**config.mk**
```make
export PLATFORM = asap7
export DESIGN_NAME = decoder_scan_driver
export DESIGN_NICKNAME = d
export VERILOG_FILES = /design/src/rtl/decoder_scan_pkg.sv /design/src/rtl/scan_dwell_counter.sv /design/src/rtl/decoder_scan_driver.sv
export SDC_FILE = /design/constraint.sdc
export NUM_CORES = 1
export LEC_CHECK = 0
export ABC_AREA = 0
export BUFFER_PORTS_ARGS = -buffer_cell BUFx3_ASAP7_75t_R
export CAP_MARGIN = 20
export CORE_UTILIZATION = 59
export CORNER = WC
export DETAILED_ROUTE_END_ITERATION = 6
export PLACE_DENSITY = 0.83
export REMOVE_ABC_BUFFERS = 1
export SETUP_SLACK_MARGIN = 20.0
export SKIP_LAST_GASP = 1
export SYNTH_ARGS = -nofsm -noshare
export SYNTH_HDL_FRONTEND = slang
export SYNTH_SLANG_ARGS = --single-unit
```
**constraint.sdc**
```tcl
# times in ps, capacitances in fF
create_clock -name clk -period 560 [get_ports clk]
set_input_delay 56 -clock clk [delete_from_list [all_inputs] [get_ports clk]]
set_output_delay 56 -clock clk [all_outputs]
set_load 10 [all_outputs]
```
**src/rtl/decoder_scan_pkg.sv**
```systemverilog
// Shared encodings for the 74LS138 scan driver.
//   mode_e  : scan mode as presented on the mode input
//   state_e : scan FSM states
//   ENA_ON / ENA_OFF : {G, G2A, G2B} patterns for an enabled / disabled decoder
//   sel_wrap: one step of the select code with wrap between last and 0
package decoder_scan_pkg;

    typedef enum logic [1:0] {
        MODE_UP    = 2'b00,
        MODE_DN    = 2'b01,
        MODE_SWEEP = 2'b10,
        MODE_HOLD  = 2'b11
    } mode_e;

    typedef enum logic [1:0] {
        ST_IDLE   = 2'd0,
        ST_ACTIVE = 2'd1,
        ST_BLANK  = 2'd2
    } state_e;

    // {G, G2A, G2B}: G is active-high, G2A/G2B are active-low.
    localparam logic [2:0] ENA_ON  = 3'b100;
    localparam logic [2:0] ENA_OFF = 3'b011;

    function automatic logic [2:0] sel_wrap(input logic [2:0] sel, input logic up,
                                            input logic [2:0] last);
        if (up) begin
            return (sel == last) ? 3'd0 : sel + 3'd1;
        end
        return (sel == 3'd0) ? last : sel - 3'd1;
    endfunction

endpackage

```
**src/rtl/scan_dwell_counter.sv**
```systemverilog
// Dwell counter for the scan FSM.
//   clk   : system clock
//   rst   : synchronous active-high reset, counter to 0
//   clr   : load 0 on the next edge (wins over hold)
//   hold  : freeze the count
//   limit : terminal count value for the current dwell
//   tc    : high while the count equals limit
module scan_dwell_counter #(
    parameter int unsigned CNT_W = 16
) (
    input  logic             clk,
    input  logic             rst,
    input  logic             clr,
    input  logic             hold,
    input  logic [CNT_W-1:0] limit,
    output logic             tc
);

    logic [CNT_W-1:0] cnt_q;

    always_ff @(posedge clk) begin
        if (rst) begin
            cnt_q <= '0;
        end else if (clr) begin
            cnt_q <= '0;
        end else if (!hold) begin
            cnt_q <= cnt_q + 1'b1;
        end
    end

    assign tc = (cnt_q == limit);

endmodule

```
**src/rtl/decoder_scan_driver.sv**
```systemverilog
// Scan driver for a 74LS138 3-to-8 decoder. Steps the select code through channels with an
// ACTIVE dwell per channel and a BLANK gap (decoder disabled) between channels.
//   clk, rst         : clock, synchronous active-high reset
//   en               : run enable, low forces IDLE
//   mode             : 00 up, 01 down, 10 single sweep, 11 hold
//   start            : starts a sweep in mode 10 when idle
//   C, B, A          : registered select code, C is MSB
//   G, G2A, G2B      : registered decoder enables, asserted only in ACTIVE
//   busy             : high whenever not IDLE
//   done             : one-cycle pulse in the first IDLE cycle after a sweep
module decoder_scan_driver
    import decoder_scan_pkg::*;
#(
    parameter int unsigned TICK_DIV     = 50000,
    parameter int unsigned BLANK_CYCLES = 4,
    parameter int unsigned LAST_CH      = 7,
    parameter int unsigned CNT_W        = 16
) (
    input  logic       clk,
    input  logic       rst,
    input  logic       en,
    input  logic [1:0] mode,
    input  logic       start,
    output logic       C,
    output logic       B,
    output logic       A,
    output logic       G,
    output logic       G2A,
    output logic       G2B,
    output logic       busy,
    output logic       done
);

    localparam logic [CNT_W-1:0] ACT_LIM   = CNT_W'(TICK_DIV - 1);
    localparam logic [CNT_W-1:0] BLK_LIM   = CNT_W'((BLANK_CYCLES > 0) ? BLANK_CYCLES - 1 : 0);
    localparam logic [2:0]       LAST      = 3'(LAST_CH);
    localparam bit               HAS_BLANK = (BLANK_CYCLES > 0);

    state_e           state_q, state_d;
    mode_e            mode_q, mode_d;
    logic [2:0]       sel_q, sel_d;
    logic [2:0]       ena_q, ena_d;
    logic             busy_q, busy_d;
    logic             done_q, done_d;
    logic             tc, clr, hold, wrap;
    logic [CNT_W-1:0] limit;

    // After a channel's dwell: BLANK if blanking is configured, otherwise straight to ACTIVE.
    localparam state_e ST_AFTER = HAS_BLANK ? ST_BLANK : ST_ACTIVE;

    scan_dwell_counter #(
        .CNT_W (CNT_W)
    ) u_dwell (
        .clk   (clk),
        .rst   (rst),
        .clr   (clr),
        .hold  (hold),
        .limit (limit),
        .tc    (tc)
    );

    // State and output registers.
    always_ff @(posedge clk) begin
        if (rst) begin
            state_q <= ST_IDLE;
            mode_q  <= MODE_UP;
            sel_q   <= 3'd0;
            ena_q   <= ENA_OFF;
            busy_q  <= 1'b0;
            done_q  <= 1'b0;
        end else begin
            state_q <= state_d;
            mode_q  <= mode_d;
            sel_q   <= sel_d;
            ena_q   <= ena_d;
            busy_q  <= busy_d;
            done_q  <= done_d;
        end
    end

    // Next state, select code and counter control.
    always_comb begin
        state_d = state_q;
        mode_d  = mode_q;
        sel_d   = sel_q;
        done_d  = 1'b0;
        wrap    = 1'b0;
        limit   = (state_q == ST_BLANK) ? BLK_LIM : ACT_LIM;
        hold    = (state_q == ST_IDLE) || (state_q == ST_ACTIVE && mode_q == MODE_HOLD);

        if (!en) begin
            state_d = ST_IDLE;
        end else begin
            unique case (state_q)
                ST_IDLE: begin
                    if (mode_e'(mode) != MODE_SWEEP || start) begin
                        state_d = ST_ACTIVE;
                        mode_d  = mode_e'(mode);
                        if (mode_e'(mode) == MODE_SWEEP) begin
                            sel_d = 3'd0;
                        end
                    end
                end
                ST_ACTIVE: begin
                    if (tc && mode_q != MODE_HOLD) begin
                        wrap = 1'b1;
                        unique case (mode_q)
                            MODE_UP: begin
                                sel_d   = sel_wrap(sel_q, 1'b1, LAST);
                                state_d = ST_AFTER;
                            end
                            MODE_DN: begin
                                sel_d   = sel_wrap(sel_q, 1'b0, LAST);
                                state_d = ST_AFTER;
                            end
                            MODE_SWEEP: begin
                                if (sel_q == LAST) begin
                                    state_d = ST_IDLE;
                                    done_d  = 1'b1;
                                end else begin
                                    sel_d   = sel_q + 3'd1;
                                    state_d = ST_AFTER;
                                end
                            end
                            default: ;
                        endcase
                    end
                end
                ST_BLANK: begin
                    if (tc) begin
                        state_d = ST_ACTIVE;
                    end
                end
                default: state_d = ST_IDLE;
            endcase
        end

        // Restart the dwell on any state change, and on ACTIVE->ACTIVE when blanking is off.
        clr = (state_d != state_q) || wrap;
    end

    // Registered outputs follow the next state so they line up with the state they describe.
    always_comb begin
        ena_d  = (state_d == ST_ACTIVE) ? ENA_ON : ENA_OFF;
        busy_d = (state_d != ST_IDLE);
    end

    assign {C, B, A}     = sel_q;
    assign {G, G2A, G2B} = ena_q;
    assign busy          = busy_q;
    assign done          = done_q;

endmodule

```
# Word level (Yosys, flattened, before mapping)
# Index checks and enable logic that the tools add are counted.
# totals
ff_bits	28
inputBits	6
# classes
reduce_logical	15
mux	21
n_bitwise	4
eq_ne	17
add_sub_neg	3
# ops
operator	n
3-bit two-way mux	7
16-bit by 1-bit adder with 16-bit output, second input constant	1
16-bit == test	1
16-bit two-way mux	1
2-bit two-way mux	5
3-bit case mux with 3 select lines	1
2-bit == test, second input constant	4
7-bit AND reduction	1
2-bit by 1-bit == test with 1-bit output, second input constant	3
2-bit by 1-bit != test with 1-bit output, second input constant	3
2-bit case mux with 3 select lines	1
3-bit case mux with 2 select lines	1
5-bit OR reduction	1
2-bit zero test	2
1-bit two-way mux	4
2-bit != test, second input constant	2
4-bit by 1-bit != test with 1-bit output, second input constant	1
1-bit inverter	4
2-bit case mux with 2 select lines	1
2-bit nonzero test	2
2-bit OR reduction	2
3-bit by 1-bit adder with 3-bit output, second input constant	1
3-bit == test, second input constant	1
3-bit zero test	1
other kinds (6)	9

# Depth between registers and ports, before layout
# Gate-level depths: netlist of the first run.
# depth
depth_word	10
ltp_mapped	8
ltp_nobuf	5

# Hierarchy
# Synthesis of the first run repeated with hierarchy kept, for this count alone.
# hier_totals
cells_unflattened	169
area_unflattened_um2	22.337
# by_module_without_submodules
mod	n_inst	seq_area_each_um2	cells_per_inst	area_per_inst_um2
scan_dwell_counter	1	4.666	89	13.180
decoder_scan_driver	1	2.916	80	9.156

# Worst setup path after synthesis of the first run
# OpenSTA, ideal clock, no wires.
# synth_timing
path_kind	register to register
startpoint	reg, netlist name ena_q[2]
endpoint	reg u_dwell.cnt_q[10]
path_slack_ps	113.2
path_stages_with_launch	8
t_arrival_ps	419.9
n_path_buf	2
synth_period_minus_slack_ps	446.8
path_cell_list	DFFHQNx1 INVx4 AO21x2 AND4x1 BUFx3 AND5x1 OA211x2 BUFx6f
# synth_rtl
item	line_no	rtl
end signal: assignment	scan_dwell_counter.sv:27	cnt_q <= cnt_q + 1'b1;
end: declaration	scan_dwell_counter.sv:19	logic [CNT_W-1:0] cnt_q;

# Worst setup path in the final report of the first run
# layout_timing
startpoint	reg state_q[1]
endpoint	reg u_dwell.cnt_q[15]
# layout_between
elab_chain_len	10
# layout_lines
item	line_no	rtl
start: declaration	decoder_scan_driver.sv:39	state_e state_q, state_d;
start signal: assignment	decoder_scan_driver.sv:72	state_q <= state_d;
2-bit == test	decoder_scan_driver.sv:88, decoder_scan_driver.sv:94	
16-bit two-way mux	decoder_scan_driver.sv:88	limit = (state_q == ST_BLANK) ? BLK_LIM : ACT_LIM;
16-bit == test	scan_dwell_counter.sv:31	assign tc = (cnt_q == limit);
1-bit logical AND	decoder_scan_driver.sv:105	if (tc && mode_q != MODE_HOLD) begin
2-bit two-way mux	decoder_scan_driver.sv:105	
2-bit case mux with 3 select lines	decoder_scan_driver.sv:94	unique case (state_q)
2-bit two-way mux	decoder_scan_driver.sv:91	if (!en) begin
2-bit != test	decoder_scan_driver.sv:139	clr = (state_d != state_q) || wrap;
1-bit logical OR	decoder_scan_driver.sv:139	
2-bit OR reduction (no line)	n/a	
# Parallel ways exist; a longest one is shown, timed or not.
# A chain may end at the register's enable or synchronous reset.

==> flow_metrics.py, run 1 <==
metrics = {
    "cts": {
        "cts_tree": "done",
        "cts_buffer_depth": 2,
        "numCtsBuffers": 3,
        "root_buffer": "BUFx2",
        "htree_levels": 1,
        "insertion_delay_ps": 74,
        "cts_resized": 0,
        "cts.sinks": 26,
        "path_clk_slew_ps": 64,
    },
    "global_routing": {
        "grt_first_pass_wirelength_um": 684,
        "grt_start_max_net_pins": 17,
        "grtUsageTotal_pct": 7.52,
        "overflow": 0,
        "grt_pass1_vias": 1640,
    },
    "die": {
        "die_area_um2": 69.4,
        "dieWidth_um": 8.33,
        "ios": 14,
        "num_rows": 23,
        "start_util_pct": 60.8,
        "core_um2": 38.9,
        "die_y_um": 8.33,
    },
    "pwr": {
        "p_comb_share_pct": 15.5,
        "p_sw_mw": 0.0197,
        "power.density_nw_per_um2": 2860,
        "seq_power_share_pct": 62.0,
        "ir_worst_vdd_mv": 1.30,
        "power_frac_clock_pct": 22.5,
        "p_int_mw": 0.0524,
        "p_leak_nw": 309,
        "p_sw_share_pct": 27.2,
    },
    "route": {
        "antenna_left": 0,
        "drt-wirelength-per-cell_um": 1.70,
        "drt-pass1-iter-count": 3,
        "routed-via-count": 1734,
        "drt-total-wl_um": 410,
        "via_per_inst": 7.20,
        "drc": 0,
        "first_iter_violations": 34,
    },
    "synth": {
        "synth_seq_area_share_pct": 32.1,
        "syn_area_per_cell_um2": 0.125,
        "synth_top_area_share_pct": 32.1,
        "ys_types": 31,
        "synth_largest_area_cell": "DFFHQNx1",
        "syn_inst": 189,
        "synthTopCellsByArea": "DFFHQNx1, AND4x1, AO31x2",
        "post_synth_instance_area_um2": 23.6,
        "yosys_warnings": 1,
        "ys_ff_latch": 26,
    },
    "worst_setup_path": {
        "crit_family": "compound AO/OA/AOI/OAI gates",
        "crit_end": "u_dwell.cnt_q[15]",
        "cp.buffers_inverters": 0,
        "crit_start": "state_q[1]",
        "critPathKind": "reg -> reg",
        "ff2ff_path_depth": 5,
        "critPathMaxStageDelay_ps": 132,
        "arrival_ps": 517,
        "crit_chain": "AND2x2 > OA31x2 > AO21x1 > AOI22x1 > AND4x1",
        "r2r-end": "u_dwell.cnt_q[15]",
        "cp.required_ps": 612,
        "r2r_setup_slack_ps": 95,
        "crit_slowest_cell": "DFFHQNx1",
        "worst-path-stages": 5,
        "cp-end-kind": "register",
        "r2r-start": "state_q[1]",
        "cp_max_fo": 16,
        "critPathLaunchType": "register",
    },
    "sta": {
        "layout_min_cycle_time_ps": 465,
        "finClkSkew_ps": 7.76,
        "max_freq_mhz": 2150,
        "rsz0062_at_grt": "no",
        "drv_slew": 0,
        "slew_headroom_pct": 44.2,
        "setup_violations": 0,
        "fin_crit_sh_pct": 83.1,
        "worstMarginPinSlew_ps": 178,
        "setup_tns_ps": 0,
        "hold_violations": 0,
        "hold_ws_ps": 7.38,
    },
    "layout": {
        "areaGrowthSynthToFinish_pct": 7.27,
        "finish.utilization_pct": 65.2,
        "drive_gt1_share_pct": 28.2,
        "antenna_cells": 0,
        "layout.nets": 203,
        "final_cells": 241,
    },
    "hold_path": {
        "hold_start": "rst",
        "min_path_type": "in -> reg",
    },
    "run_status": {
        "outcome": "complete, no violations",
    },
    "place": {
        "gp_congestion": 0.509,
        "dp.final_hpwl_um": 315,
        "place_inst": 237,
        "port_buffers": 13,
    },
    "flow_run": {
        "max-cap-violations": 0,
    },
}
## cell usage after synthesis
cell type and number:
BUFx2 7, INVx2 1, AO31x2 7, INVx4 1, XOR2x2 2, NOR2x1 5
AND5x1 3, AND4x2 1, NAND3x1 1, AO21x2 1, OR5x1 1, BUFx6f 3
OR3x1 13, AOI21x1 5, INVx1 28, OR4x1 10, OA31x2 3, AO21x1 10
OR2x2 7, DFFHQNx1 26, AND2x2 3, OAI21x1 3, OA21x2 1, XNOR2x2 2
OA211x2 8, NAND2x1 8, AND3x1 7, OAI22x1 2, AOI22x1 1, AND4x1 17
BUFx3 2
## power by group through the flow
stage	registers, mW	clock network [mW]	logic, mW
2_1_floorplan	0.0466	0	0.00844
3_3_place_gp	0.0467	0	0.0109
3_5_place_dp	0.0467	0	0.0110
4_1_cts	0.0449	0.0164	0.0112
5_1_grt	0.0450	0.0173	0.0116
6_report	0.0449	0.0163	0.0112
## per-stage QoR
step / power, mW / instance area [µm²] / setup WS (ps)
detailed placement: 0.0578 / 25.1 / 112
finish: 0.0724 / 25.4 / 94.9
global placement: 0.0576 / 25.1 / 121
floorplan: 0.0550 / 22.5 / 120
CTS: 0.0724 / 25.4 / 101
global route: 0.0739 / 25.4 / 85.9
## state kept, by name, summed over array words and instances (netlist names)
signal and count:
mode_q 2, busy 1, state_q 1, ena_q 2, done 1, sel_q 3
u_dwell.cnt_q 16
## repair_timing
item,4_1_cts,5_1_grt
hold endpoints to repair,2,0
setup buffers,0,0
endpoints found under the setup margin,0,0
hold buffers,1,0
## layout make-up
class,instances,area [µm²]
timing repair buffer,15,1.28
sequential,26,7.58
multi-input combinational,121,13.6
tap,46,1.34
inverter,30,1.37
fill,216,13.5
clock buffer,3,0.219
## per-layer routing
layer	wire length (µm)	vias up	share of wire, %	track usage [%]
M1	-	688	-	-
M5	9	0	2.2	1.78
M3	199	111	49	15.4
M4	44	14	11	1.15
M2	156	921	38	18.1
M7	0	-	0	0
M6	0	0	0	0
## cell usage in the layout (no fill, tap or decap)
master	instances
AND4x2	1
DFFHQNx1	26
OR5x1	1
AND4x1	17
INVx2	1
OAI21x1	3
AOI22x1	1
AO31x2	7
OR2x2	7
NOR2x1	5
BUFx3	13
AND3x1	7
AND2x2	3
XNOR2x2	2
BUFx2	5
NAND3x1	1
INVx1	28
OAI22x1	2
AND5x1	3
OA211x2	8
XOR2x2	2
NAND2x1	8
AOI21x1	5
OR3x1	13
INVx4	1
AO21x1	10
OA31x2	3
OR4x1	10
OA21x2	1
AO21x2	1
## worst min-delay path by stage
stage               cells past startpoint       end
finish                                  3  sel_q[1]
global route                            3  sel_q[1]
CTS                                     3  sel_q[1]
detailed placement                      2  sel_q[1]
global placement                        2  sel_q[0]
floorplan                               1  sel_q[0]
## logic make-up after synthesis
family / after synthesis / synth area share, %
DFF: 26 / 32.1
and+or+nand+nor: 76 / 30.7
xor gates and xnor gates: 4 / 2.71
AOI/OAI and AO/OA: 41 / 24.0
buffers and inverters: 42 / 10.5
## tightest hold or removal path, delay by kind of cell
family / cells / cell delay [ps]
AO/OA/AOI/OAI: 1 / 13
buffers and inverters: 2 / 45
Power figures use the tool's default switching activity.
==> inputs of run 2 (changes only) <==
Settings changed: CORE_UTILIZATION 59 to 54, PLACE_DENSITY 0.83 to 0.81.
Clock period 560 ps to 370 ps, I/O delays scaled along.
==> run 2 against run 1 <==
- the run now ends with negative setup slack unresolved
- sequential power is 50% higher
- worst hold slack better by 7.1 ps
- final cell count rose by 25%
- power increased by 65%
- critical path type unchanged
==> flow_metrics.py, run 2 (synthesis gave the netlist of run 1 again) <==
metrics = {
    "die": {
        "dieWidth_um": 8.62,
        "num_rows": 24,
        "die_y_um": 8.62,
        "core_um2": 42.7,
        "die_area_um2": 74.3,
        "start_util_pct": 55.4,
        "ios": 14,
    },
    "layout": {
        "drive_gt1_share_pct": 45.8,
        "top_register": "u_dwell.cnt_q",
        "antenna_cells": 0,
        "stdcell_area_um2": 30.4,
        "layout.nets": 260,
        "areaGrowthSynthToFinish_pct": 28.5,
        "num-fill-cells": 210,
        "final_common_cell": "BUFx2",
        "layout_common_cells": "BUFx2, INVx1, DFFHQNx1, BUFx3, AND4x1",
        "reg_top3": "u_dwell.cnt_q x16, sel_q x3",
        "finish.utilization_pct": 71.2,
        "largest_reg_flops": 16,
    },
    "global_routing": {
        "grtUsageTotal_pct": 8.27,
        "overflow": 0,
        "grt_pass1_vias": 1904,
        "grt_first_pass_wirelength_um": 817,
        "grt_start_max_net_pins": 15,
    },
    "route": {
        "via_per_inst": 6.64,
        "drt-wirelength-per-cell_um": 1.70,
        "drt-pass1-iter-count": 4,
        "drt-total-wl_um": 512,
        "routed-via-count": 1998,
        "antenna_left": 0,
        "first_iter_violations": 32,
        "drc": 0,
    },
    "sta": {
        "setup_slack_ps": -20.9,
        "finClkSkew_ps": 7.67,
        "rsz0062_at_grt": "yes",
        "drv_slew": 0,
        "worstMarginPinSlew_ps": 79.8,
        "hold_ws_ps": 14.4,
        "layout_min_cycle_time_ps": 391,
        "setup_violations": 21,
        "slew_headroom_pct": 75.1,
        "setup_tns_ps": -337,
        "hold_violations": 0,
        "max_freq_mhz": 2560,
        "fin_crit_sh_pct": 106,
    },
    "cts": {
        "insertion_delay_ps": 74,
        "cts_tree": "done",
        "cts_buffer_depth": 2,
        "htree_levels": 1,
        "numCtsBuffers": 3,
        "root_buffer": "BUFx2",
        "path_clk_slew_ps": 65,
        "cts.sinks": 26,
    },
    "place": {
        "port_buffers": 13,
        "gp_congestion": 0.514,
        "placed_area_um2": 28.4,
        "dp.final_hpwl_um": 376,
    },
    "pwr": {
        "p_leak_nw": 426,
        "ir_worst_vdd_mv": 1.74,
        "power.density_nw_per_um2": 3920,
        "p_total_mw": 0.119,
    },
    "worst_setup_path": {
        "cp.required_ps": 423,
        "arrival_ps": 444,
        "critPathLaunchType": "register",
        "r2r-start": "ena_q[2]",
        "cp_max_fo": 8,
        "critPathKind": "reg -> reg",
        "cp-end-kind": "register",
        "crit_start": "ena_q[2]",
    },
    "hold_path": {
        "hold_start": "en",
        "min_path_type": "in -> reg",
    },
    "run_status": {
        "violations": "negative setup slack",
        "outcome": "finished, violations left",
    },
    "flow_run": {
        "max-cap-violations": 0,
    },
}
==> run 2: cell count changes in the layout (fill, tap and decap cells not counted) <==
| cell | previous run | this run |
|---|---|---|
| BUFx2 | 5 | 45 |
| BUFx3 | 13 | 25 |
| BUFx6f | 0 | 4 |
| AND2x2 | 3 | 2 |
| AND2x4 | 0 | 1 |
| BUFx4f | 0 | 1 |
| NAND2x1 | 8 | 7 |
| NAND2x2 | 0 | 1 |
| NOR2x1 | 5 | 4 |
| NOR2x2 | 0 | 1 |
| OA211x2 | 8 | 9 |
| OR4x1 | 10 | 9 |
| OR4x2 | 0 | 1 |
==> run 2: per-stage QoR <==
stage | instances | worst slack (ps)
after floorplan | 177 | -70.2
after global placement | 281 | -18.1
after global routing | 301 | -30.8
after CTS | 296 | -17.4
after detailed placement | 281 | -21.8
final | 301 | -20.9
==> run 2: worst max-delay path, stage by stage, from the launching register on <==
cell and delay, ps:
DFFHQNx1 117, AND2x2 46, OA31x2 44, AO21x1 41, AOI22x1 34, BUFx3 46
AND3x1 40
==> run 2: final timing paths <==
| check | depth (start not counted) | slack [ps] | end |
|---|---|---|---|
| worst min-delay path | 3 | 14 | ena_q[1] |
| worst max-delay path | 6 | -21 | u_dwell.cnt_q[7] |
| worst max register to register | 6 | -21 | u_dwell.cnt_q[7] |
| worst min register to register | 3 | 122 | u_dwell.cnt_q[1] |
==> run 2: timing repair <==
item                       CTS  global route
hold endpoints to repair     2             2
pin swaps                   31            14
resized for setup           14             2
setup buffers                7             3
hold buffers                 2             2
setup endpoints to repair   22            25
cloned                       2             0
==> run 2: area by class of cell <==
| cell class | instances | area [µm²] | share of cell area [%] |
|---|---|---|---|
| sequential | 26 | 7.58 | 24.9 |
| multi-input combinational | 122 | 13.9 | 45.7 |
| tap | 48 | 1.40 | 4.60 |
| clock buffer | 4 | 0.335 | 1.10 |
| timing repair buffer | 71 | 5.83 | 19.2 |
| inverter | 30 | 1.37 | 4.51 |
==> run 2: where the power goes <==
group / leakage [nW] / internal, mW / total, mW / switching [mW]
clock: 4.71 / 0.0104 / 0.0290 / 0.0186
combinational: 354 / 0.00996 / 0.0227 / 0.0124
sequential: 67.2 / 0.0664 / 0.0675 / 0.000982
==> run 2: metal layers <==
layer	wire length, µm	GRT usage, %	vias up
M1	-	-	806
M2	178	17.6	1052
M3	279	18.9	129
M4	47	2.23	11
M5	6	0.741	0
M6	0	0	0
M7	0	0	-
